**src/rtl/pipe_skid_reg_if.sv**
```systemverilog
// pipe_skid_reg_if: valid/ready handshake bundle for the skid pipeline register
interface pipe_skid_reg_if #(parameter int DLEN = 32);
  logic            s_valid;
  logic            s_ready;
  logic [DLEN-1:0] s_data;
  logic            m_valid;
  logic            m_ready;
  logic [DLEN-1:0] m_data;
  logic [1:0]      occupancy;
  modport master(output s_valid, s_data, m_ready, input s_ready, m_valid, m_data, occupancy);
  modport slave(input s_valid, s_data, m_ready, output s_ready, m_valid, m_data, occupancy);
endinterface

```
**src/rtl/pipe_skid_reg.sv**
```systemverilog
// pipe_skid_reg: elastic pipeline register with one-entry skid buffer, fully registered handshake
module pipe_skid_reg #(parameter int DLEN = 32) (
  input logic             clk,
  input logic             rst_n,
  input logic             flush,
  pipe_skid_reg_if.slave  bus
);
  localparam logic [1:0] EMPTY = 2'd0;
  localparam logic [1:0] HALF  = 2'd1;
  localparam logic [1:0] FULL  = 2'd2;
  logic [1:0]      state, state_nxt;
  logic [DLEN-1:0] main, skid;
  logic            in_xfer, out_xfer;
  assign bus.m_valid   = state != EMPTY;
  assign bus.s_ready   = state != FULL;
  assign bus.m_data    = main;
  assign bus.occupancy = state;
  assign in_xfer       = bus.s_valid & bus.s_ready;
  assign out_xfer      = bus.m_valid & bus.m_ready;
  // next occupancy: +1 on accept-only, -1 on drain-only, unchanged otherwise
  always_comb begin
    state_nxt = state;
    if (in_xfer & ~out_xfer)
      state_nxt = state == EMPTY ? HALF : FULL;
    else if (out_xfer & ~in_xfer)
      state_nxt = state == FULL ? HALF : EMPTY;
  end
  // state and payload registers; flush empties without touching data so nothing goes X
  always_ff @(posedge clk or negedge rst_n) begin
    if (!rst_n) begin
      state <= EMPTY;
      main  <= '0;
      skid  <= '0;
    end else if (flush) begin
      state <= EMPTY;
    end else begin
      state <= state_nxt;
      if (in_xfer & (state == EMPTY | out_xfer))
        main <= bus.s_data;
      else if (state == FULL & out_xfer)
        main <= skid;
      if (in_xfer & state == HALF & ~out_xfer)
        skid <= bus.s_data;
    end
  end
endmodule
```
**src/flat_wrapper.sv**
```systemverilog
// flat-port wrapper written by rule: the top's interface ports become plain ports
module pipe_skid_reg_flat 
#(parameter int DLEN = 32)
  (clk, rst_n, flush, bus_s_valid, bus_s_data, bus_m_ready, bus_s_ready, bus_m_valid, bus_m_data, bus_occupancy);
  pipe_skid_reg_if #(.DLEN(DLEN)) bus_i ();
  input logic clk;
  input logic rst_n;
  input logic flush;
  input wire logic [$bits(bus_i.s_valid)-1:0] bus_s_valid;
  input wire logic [$bits(bus_i.s_data)-1:0] bus_s_data;
  input wire logic [$bits(bus_i.m_ready)-1:0] bus_m_ready;
  output wire logic [$bits(bus_i.s_ready)-1:0] bus_s_ready;
  output wire logic [$bits(bus_i.m_valid)-1:0] bus_m_valid;
  output wire logic [$bits(bus_i.m_data)-1:0] bus_m_data;
  output wire logic [$bits(bus_i.occupancy)-1:0] bus_occupancy;
  assign bus_i.s_valid = bus_s_valid;
  assign bus_i.s_data = bus_s_data;
  assign bus_i.m_ready = bus_m_ready;
  assign bus_s_ready = bus_i.s_ready;
  assign bus_m_valid = bus_i.m_valid;
  assign bus_m_data = bus_i.m_data;
  assign bus_occupancy = bus_i.occupancy;
  pipe_skid_reg #(.DLEN(DLEN)) u_core (.clk(clk), .rst_n(rst_n), .flush(flush), .bus(bus_i));
endmodule
```
**config.mk**
```make
export PLATFORM = ihp-sg13g2
export DESIGN_NAME = pipe_skid_reg_flat
export DESIGN_NICKNAME = d
export VERILOG_FILES = /design/src/rtl/pipe_skid_reg_if.sv /design/src/rtl/pipe_skid_reg.sv /design/src/flat_wrapper.sv
export SDC_FILE = /design/constraint.sdc
export NUM_CORES = 1
export LEC_CHECK = 0
export BUFFER_PORTS_ARGS = -buffer_cell sg13g2_buf_4
export CORE_UTILIZATION = 45
export CTS_BUF_LIST = sg13g2_buf_2 sg13g2_buf_4 sg13g2_buf_8
export DETAILED_ROUTE_END_ITERATION = 10
export PLACE_DENSITY = 0.72
export SLEW_MARGIN = 20
export SYNTH_ARGS = -nofsm -noshare
export SYNTH_HDL_FRONTEND = slang
export SYNTH_SLANG_ARGS = --single-unit
```
**constraint.sdc**
```tcl
create_clock -name clk -period 0.96 [get_ports clk]
set_input_delay 0 -clock clk [delete_from_list [all_inputs] [get_ports clk]]
set_output_delay 0 -clock clk [all_outputs]
set_load 0.02 [all_outputs]
```
==> key figures, run 1 <==
Logic synthesis
  – Post-synth top cells: mux2_1, dfrbpq_1, buf_8, nand3_1
  – Syn Nets: 228
  – Post-synthesis mux area share: 0.327
  – Post-synthesis compound-gate area fraction: 0.00783
  – Simple-gate portion of the synthesized area: 0.0204
  – Area leader, netlist: dfrbpq_1
  – Synthesis-stage register bit count: 66
  – Synth area leaders: dfrbpq_1, mux2_1, buf_8
  – Mapped Cells: 191
  – Avg Cell Area, Syn: 27.9 sq um
  – Share of the synthesized area in the top cell type: 0.607
  – Post-synthesis xor/xnor area fraction: 0
  – Synth warn: 1
  – Largest family of logic cells by synthesized area: multiplexers
  – Sequential-to-total area share from yosys stat: 0.607
  – Primary FF master, synth: dfrbpq_1
  – Most numerous cell in the Yosys netlist: mux2_1
  – Mapped cell area: 5330 sq um
  – Synth cell types: 15

Drt
  – DRT iter0 DRCs: 125
  – Final WL: 9780 um
  – Detail Route Antenna Nets: 0
  – DRC viols: 0
  – DR WL/cell: 26.6 um
  – Metal4 Routed Length: 35 um
  – DRT Pass-1 Iters: 4
  – Metal3 WL: 4230 um
  – Drt via density: 5.42
  – DRT Metal2 WL: 5520 um
  – Via count: 1,994
  – Uppermost layer routed: Metal4

Die
  – IO Pins: 73
  – Die X: 144 um
  – Initial Utilization: 0.464
  – DIE HEIGHT: 144 um
  – CORE AREA: 11,500 sq um
  – FP Rows: 28
  – Well tap count: 0
  – Full die area: 20,700 sq um

Setup path
  – Worst setup SP type: flop
  – Critical setup path kind: flop to flop
  – Critical Path RT: 1.17 ns
  – Critical Path Sink Type: flop
  – Worst-path fanout max: 8
  – Reg2Reg Setup Slack: -0.14 ns
  – Crit path DAT: 1.32 ns

CTS
  – Clock buffer depth: 2
  – Reg clk slew, reported paths: 0.03 ns
  – Worst skew pair latency: 0.33 ns
  – CTS tree: built
  – Total CTS buffers: 17
  – Htree depth: 4
  – Clk root buf: buf_4
  – Clk sinks: 66

Placement
  – DP Area: 6650 sq um
  – RePlAce Congestion: 0.501
  – Setup WS pre-CTS: -0.120 ns
  – Post-DP HPWL: 7030 um
  – PortBufs: 72

Status
  – Failing checks: fanout limit, setup timing
  – Status: finished with violations

Global route
  – Gr ovfl total: 0
  – Initial antenna violation count: 0
  – Vias in the first global route: 2,354
  – Tot GR Track Use: 0.0670
  – First-pass GRT wire length: 15,300 um
  – Largest net degree at the start of global routing: 17

Finish
  – Fillers: 481
  – Nets: 393
  – Fraction of layout cells with a size suffix above 1: 0.323
  – N_diodes: 0
  – Fin area: 8080 sq um
  – Area delta synth->final: 51.7%

STA
  – Final Hold Vio Count: 0
  – Worst rel slew slack: 0.911
  – Final min period: 1.10 ns
  – Max Freq: 906 MHz
  – Final Skew: 0.00460 ns
  – Final WS setup: -0.144 ns
  – Setup violators final: 64
  – WHS: 0.117 ns
  – RSZ-0062 raised after global routing: yes
  – Pins Over Slew Limit: 0
  – Max-fanout violation count: 1
  – Fin crit share: 1.15
  – Worst slew pin tran: 0.223 ns

Power
  – Worst vdd ir: 9.60 mV
  – Final Power: 9130 uW
  – P_leak: 0.300 uW
  – PwrDens: 1130 nW/um^2

Flow run
  – Max_cap viols: 0

Min path
  – HP Class: input pin to flop
## logic make-up (layout without fill, tap and decap cells)
family	after synthesis	after routing
buffers and inverters	13	190
DFF	66	66
muxes	96	96
AOI/OAI and AO/OA	4	4
and+or+nand+nor	12	12
## worst paths after layout
path	cells after the start	from	to
min in group asynchronous	2	rst_n	u_core.skid[14]$_DFFE_PN0P_
worst max-delay path	6	u_core.bus.occupancy[1]$_DFFE_PN0P_	u_core.bus.m_data[13]$_DFFE_PN0P_
max in group asynchronous	4	rst_n	u_core.bus.m_data[22]$_DFFE_PN0P_
worst max register to register	6	u_core.bus.occupancy[1]$_DFFE_PN0P_	u_core.bus.m_data[13]$_DFFE_PN0P_
worst min-delay path	5	bus_s_valid	u_core.bus.occupancy[0]$_DFFE_PN0P_
worst min register to register	1	u_core.skid[15]$_DFFE_PN0P_	u_core.skid[15]$_DFFE_PN0P_
## through the flow
| stage | cells | TNS [ns] | utilization |
|---|---|---|---|
| 6_report | 368 | -5.73 | 0.704 |
| 5_1_grt | 368 | -9.85 | 0.704 |
| 3_5_place_dp | 292 | -2.75 | 0.579 |
| 2_1_floorplan | 191 | -3.83 | - |
| 4_1_cts | 365 | -2.23 | 0.688 |
| 3_3_place_gp | 292 | -1.77 | 0.579 |
## critical path: stages, from the launching register on
cell and delay (ns):
dfrbpq_2 0.20, nor2b_2 0.15, o21ai_1 0.12, a21oi_2 0.14
buf_2 0.12, buf_8 0.09, mux2_1 0.16
## placed cells by master, fill, tap and decap left out
| cell | n |
|---|---|
| a21oi_1 | 1 |
| a21oi_2 | 1 |
| nor3_2 | 1 |
| buf_1 | 25 |
| dfrbpq_2 | 2 |
| dlygate4sd3_1 | 36 |
| dfrbpq_1 | 64 |
| nor2b_2 | 1 |
| buf_2 | 7 |
| buf_16 | 8 |
| nand2b_1 | 2 |
| buf_8 | 26 |
| o21ai_1 | 2 |
| nand3_1 | 4 |
| or2_1 | 2 |
| inv_1 | 15 |
| nor2b_1 | 2 |
| inv_2 | 1 |
| buf_4 | 72 |
| mux2_1 | 96 |
## state kept, by name (all words and copies together), names as in the netlist
signal                count
u_core.skid              32
u_core.bus.m_data        32
u_core.bus.occupancy      2
## layer usage
layer,global-route usage,vias to the layer above
Metal4,0,0
Metal1,-,1087
Metal2,0.166,899
Metal5,0,-
Metal3,0.108,8
## power breakdown
group	total (uW)	internal (uW)	switching, uW
registers	5090	4800	288
logic	1950	1260	687
clock network	2090	1300	793
## area by class of cell
type | count | area [sq um] | share of cell area
Clock inverter | 14 | 76.2 | 0.00943
Clock buffer | 17 | 392 | 0.0485
Multi-Input combinational cell | 112 | 1900 | 0.235
Inverter | 2 | 12.7 | 0.00157
Sequential cell | 66 | 3240 | 0.400
Timing Repair Buffer | 157 | 2460 | 0.305
## what timing repair did
| item | in CTS | in global routing |
|---|---|---|
| hold buffers | 36 | 0 |
| pin swaps | 0 | 2 |
| setup endpoints to repair | 31 | 65 |
| endpoints found under the hold margin | 74 | 0 |
| setup buffers | 6 | 6 |
| gates resized for setup | 13 | 13 |
No activity file was read; power rests on OpenSTA's default activity.
==> inputs of run 2 (changes only) <==
Settings changed: BUFFER_PORTS_ARGS -buffer_cell sg13g2_buf_4 to default, DONT_BUFFER_PORTS from default to 1, GPL_ROUTABILITY_DRIVEN from default to 0, PLACE_DENSITY 0.72 to 0.64, SETUP_SLACK_MARGIN from default to 0.1.
==> key figures, run 2 (synthesis results as in run 1) <==
Drt
  – DRC viols: 0
  – Metal3 WL: 3930 um
  – Final WL: 9550 um
  – DRT Pass-1 Iters: 4
  – Metal4 Routed Length: 191 um
  – DR WL/cell: 32.8 um
  – Detail Route Antenna Nets: 0
  – DRT Metal2 WL: 5430 um
  – Drt via density: 6.20
  – Via count: 1,805
  – DRT iter0 DRCs: 109

Setup path
  – Worst-path fanout max: 8
  – R2R depth: 8
  – CP endpoint: u_core.skid[9]$_DFFE_PN0P_
  – Crit path DAT: 1.27 ns
  – Worst setup SP type: flop
  – Critical setup path kind: flop to flop
  – Reg2Reg Setup Slack: -0.11 ns
  – RR Endpoint: u_core.skid[9]$_DFFE_PN0P_
  – Critical Path RT: 1.17 ns
  – Worst Setup SP: u_core.bus.occupancy[1]$_DFFE_PN0P_
  – R2R Path Start: u_core.bus.occupancy[1]$_DFFE_PN0P_
  – Critical Path Sink Type: flop

CTS
  – Clk sinks: 66
  – Htree depth: 4
  – Worst skew pair latency: 0.33 ns
  – Reg clk slew, reported paths: 0.03 ns
  – Clock buffer depth: 2
  – CTS tree: built
  – Total CTS buffers: 17
  – Clk root buf: buf_4

Flow run
  – Max_cap viols: 0

STA
  – Setup violators final: 64
  – Final WS setup: -0.105 ns
  – RSZ-0062 raised after global routing: yes
  – Max-fanout violation count: 1
  – Fin crit share: 1.11
  – Worst rel slew slack: 0.925
  – Final min period: 1.07 ns
  – Final Hold Vio Count: 66
  – Pins Over Slew Limit: 0
  – WHS: -0.227 ns
  – Max Freq: 939 MHz
  – Final Skew: 0.00345 ns
  – Total negative slack: -5.18 ns
  – Worst slew pin tran: 0.187 ns

Finish
  – Commonest non-fill, non-tap cell in the layout: mux2_1
  – Fin area: 7070 sq um
  – N_diodes: 0
  – Nets: 316
  – Most frequent cells in the layout: mux2_1, dfrbpq_1, buf_8
  – Area delta synth->final: 32.6%
  – Fraction of layout cells with a size suffix above 1: 0.192
  – Post-layout instance count excluding filler cells: 291

Status
  – Failing checks: hold timing, fanout limit, setup timing
  – Status: finished with violations

Placement
  – DP Area: 5590 sq um
  – PortBufs: 0
  – Placed insts: 209
  – Post-DP HPWL: 6600 um

Die
  – FP Rows: 28
  – Die X: 144 um
  – Initial Utilization: 0.464
  – IO Pins: 73
  – DIE HEIGHT: 144 um
  – CORE AREA: 11,500 sq um
  – Well tap count: 0
  – Full die area: 20,700 sq um

Power
  – Worst vdd ir: 9.52 mV
  – P_leak: 0.352 uW
  – PwrDens: 1210 nW/um^2

Global route
  – Largest net degree at the start of global routing: 67
  – Initial antenna violation count: 0
  – Vias in the first global route: 1,996
  – Gr ovfl total: 0
  – First-pass GRT wire length: 14,400 um
  – Tot GR Track Use: 0.0654

Min path
  – HP Class: input pin to async pin
-- run 2: changes by cell type in the layout (fill, tap and decap cells not counted) --
cell	before	now
buf_8	26	36
buf_1	25	13
buf_4	72	3
a21oi_2	1	2
a21oi_1	1	0
dlygate4sd3_1	36	35
buf_16	8	5
buf_2	7	5
-- run 2: area by class of cell --
cell class | count | area [sq um]
Clock buffer | 17 | 392
Clock inverter | 14 | 76.2
Timing Repair Buffer | 80 | 1440
Multi-Input combinational cell | 112 | 1910
Sequential cell | 66 | 3240
Inverter | 2 | 12.7
Fill cell | 516 | 4420
-- run 2: worst min-delay path by stage --
stage,startpoint,end
6_report,rst_n,u_core.skid[1]$_DFFE_PN0P_
2_1_floorplan,flush,u_core.bus.occupancy[0]$_DFFE_PN0P_
3_5_place_dp,flush,u_core.bus.occupancy[1]$_DFFE_PN0P_
5_1_grt,rst_n,u_core.skid[1]$_DFFE_PN0P_
3_3_place_gp,flush,u_core.bus.occupancy[0]$_DFFE_PN0P_
4_1_cts,bus_s_data[7],u_core.skid[7]$_DFFE_PN0P_
-- run 2: per-stage QoR --
| step | util | hold slack, ns | setup slack, ns | power [uW] |
|---|---|---|---|---|
| floorplan | - | 0.0527 | -0.126 | 6030 |
| global placement | 0.487 | 0.0549 | -0.0409 | 6270 |
| detailed placement | 0.487 | 0.0568 | -0.113 | 6340 |
| CTS | 0.598 | -0.218 | -0.0923 | 8620 |
| global route | 0.615 | -0.239 | -0.160 | 8930 |
| finish | 0.615 | -0.227 | -0.105 | 8570 |
-- run 2: power breakdown --
group	internal [uW]	switching (uW)	total [uW]
Clock	1300	784	2080
Combinational	803	291	1090
Sequential	4810	592	5400
-- run 2: what timing repair did --
item | 4_1_cts | 5_1_grt
pin swaps | 4 | 5
setup buffers | 9 | 7
setup endpoints to repair | 65 | 69
hold endpoints to repair | 132 | 68
resized for setup | 19 | 12
hold buffers | 34 | 1
-- run 2: critical path: stages, from the launching register on --
cell      delay, ns
dfrbpq_2       0.19
buf_1          0.08
buf_8          0.09
nor3_2         0.09
nand3_1        0.09
buf_4          0.11
buf_8          0.09
buf_16         0.08
mux2_1         0.13
-- run 2: layer usage --
layer   global-route usage  share of wire  up-vias
Metal5                   0              0        -
Metal4             0.00136          0.020        0
Metal1                   -              -      933
Metal3              0.0958           0.41       21
Metal2               0.173           0.57      851
==> inputs of run 3 (changes only) <==
Settings changed: CORE_ASPECT_RATIO from default to 1.75, CORE_MARGIN from default to 24, CTS_BUF_LIST sg13g2_buf_2 sg13g2_buf_4 sg13g2_buf_8 to sg13g2_buf_8 sg13g2_buf_16.
==> key figures, run 3 (synthesis results as in run 1) <==
Placement
  – Setup WS pre-CTS: -0.0914 ns
  – PortBufs: 0
  – Placed insts: 209
  – Post-DP HPWL: 7410 um

STA
  – Final WS setup: -0.0718 ns
  – Final Skew: 0.00160 ns
  – Worst rel slew slack: 0.934
  – Final min period: 1.03 ns
  – Final Hold Vio Count: 71
  – Pins Over Slew Limit: 0
  – Max Freq: 969 MHz
  – Fin crit share: 1.07
  – Setup violators final: 61
  – RSZ-0062 raised after global routing: yes
  – Worst slew pin tran: 0.165 ns
  – Max-fanout violation count: 1
  – Total negative slack: -2.76 ns
  – WHS: -0.236 ns

Finish
  – Post-layout instance count excluding filler cells: 284
  – Commonest non-fill, non-tap cell in the layout: mux2_1
  – Fraction of layout cells with a size suffix above 1: 0.187
  – Nets: 308
  – N_diodes: 0
  – Most frequent cells in the layout: mux2_1, dfrbpq_1, dlygate4sd3_1
  – Area delta synth->final: 36.4%
  – Fin util: 0.633

Status
  – Failing checks: hold timing, fanout limit, setup timing
  – Status: finished with violations

Drt
  – DRC viols: 0
  – DRT iter0 DRCs: 98
  – Detail Route Antenna Nets: 0
  – DRT Pass-1 Iters: 4
  – Final WL: 10,300 um
  – DR WL/cell: 36.3 um
  – Drt via density: 6.24
  – Via count: 1,772

Die
  – IO Pins: 73
  – Well tap count: 0
  – CORE AREA: 11,500 sq um
  – Die X: 130 um
  – FP Rows: 37
  – DIE HEIGHT: 192 um
  – Initial Utilization: 0.464
  – Full die area: 25,000 sq um

Setup path
  – Crit path DAT: 1.20 ns
  – Reg2Reg Setup Slack: -0.07 ns
  – Critical Path Sink Type: flop
  – CP endpoint: u_core.bus.m_data[11]$_DFFE_PN0P_
  – R2R depth: 6
  – Worst setup SP type: flop
  – RR Endpoint: u_core.bus.m_data[11]$_DFFE_PN0P_
  – Critical Path RT: 1.13 ns
  – Worst Setup SP: u_core.bus.occupancy[0]$_DFFE_PN0P_
  – Critical setup path kind: flop to flop
  – Worst-path fanout max: 8
  – R2R Path Start: u_core.bus.occupancy[0]$_DFFE_PN0P_

Global route
  – Tot GR Track Use: 0.0584
  – Largest net degree at the start of global routing: 67
  – Vias in the first global route: 2,012
  – Gr ovfl total: 0
  – Initial antenna violation count: 0
  – First-pass GRT wire length: 15,700 um

CTS
  – Hold_buf cts: 32
  – Total CTS buffers: 17
  – CTS tree: built
  – Htree depth: 4
  – Clk sinks: 66
  – Worst skew pair latency: 0.29 ns
  – Clock buffer depth: 2
  – Clk root buf: buf_8
  – Reg clk slew, reported paths: 0.03 ns

Min path
  – HP Class: input pin to flop

Power
  – Worst vdd ir: 10.7 mV
  – PwrDens: 1380 nW/um^2
  – P_leak: 0.344 uW

Flow run
  – Max_cap viols: 0
==> run 3: cell types whose count changed in the layout (fill, tap and decap cells not counted) <==
cell / previous run / this run
a21oi_1: 0 / 1
a21oi_2: 2 / 1
buf_1: 13 / 10
buf_16: 5 / 21
buf_4: 3 / 6
buf_8: 36 / 15
dlygate4sd3_1: 35 / 32
inv_1: 15 / 16
==> run 3: worst min path at each step <==
| stage | from | end | cells past startpoint |
|---|---|---|---|
| 3_5_place_dp | flush | u_core.bus.occupancy[0]$_DFFE_PN0P_ | 1 |
| 3_3_place_gp | flush | u_core.bus.occupancy[1]$_DFFE_PN0P_ | 1 |
| 6_report | flush | u_core.bus.occupancy[0]$_DFFE_PN0P_ | 1 |
| 2_1_floorplan | flush | u_core.bus.occupancy[0]$_DFFE_PN0P_ | 1 |
| 5_1_grt | flush | u_core.bus.occupancy[0]$_DFFE_PN0P_ | 1 |
| 4_1_cts | flush | u_core.bus.occupancy[0]$_DFFE_PN0P_ | 1 |
==> run 3: metal layers <==
layer / up-vias / global-route usage / routed length, um
Metal1: 914 / - / -
Metal2: 825 / 0.161 / 6080
Metal3: 33 / 0.0832 / 4100
Metal4: 0 / 0 / 129
Metal5: - / 0 / 0
==> run 3: report_power, final <==
part | switching, uW | total (uW) | internal (uW)
clock network | 1010 | 3540 | 2530
registers | 608 | 5420 | 4810
logic | 295 | 1080 | 787
total | 1910 | 10000 | 8130
==> run 3: final cells by class <==
class | instances | area (sq um)
inverters | 2 | 12.7
clock buffers | 17 | 749
clock inverters | 15 | 81.6
flip-flops and latches | 66 | 3240
fillers | 510 | 4210
repair buffers | 72 | 1280
multi-input cells | 112 | 1900
==> run 3: worst max-delay path, stage by stage (launching register included) <==
cell and delay [ns]:
dfrbpq_2 0.20, or2_1 0.11, or2_1 0.13, a21oi_2 0.12, buf_8 0.12, buf_16 0.08
mux2_1 0.15
==> run 3: what timing repair did <==
item | CTS | global route
endpoints found under the hold margin | 132 | 71
setup endpoints to repair | 64 | 66
setup buffers | 7 | 4
pin swaps | 3 | 0
resized for setup | 13 | 8
==> run 3: per-stage QoR <==
stage                     hold slack [ns]  cell area (sq um)  total power, uW
final                              -0.236               7270            10000
after global routing               -0.256               7270            10400
after CTS                          -0.246               7170            10100
after detailed placement           0.0566               5620             6370
after global placement             0.0558               5620             6290
after floorplan                    0.0527               5390             6030
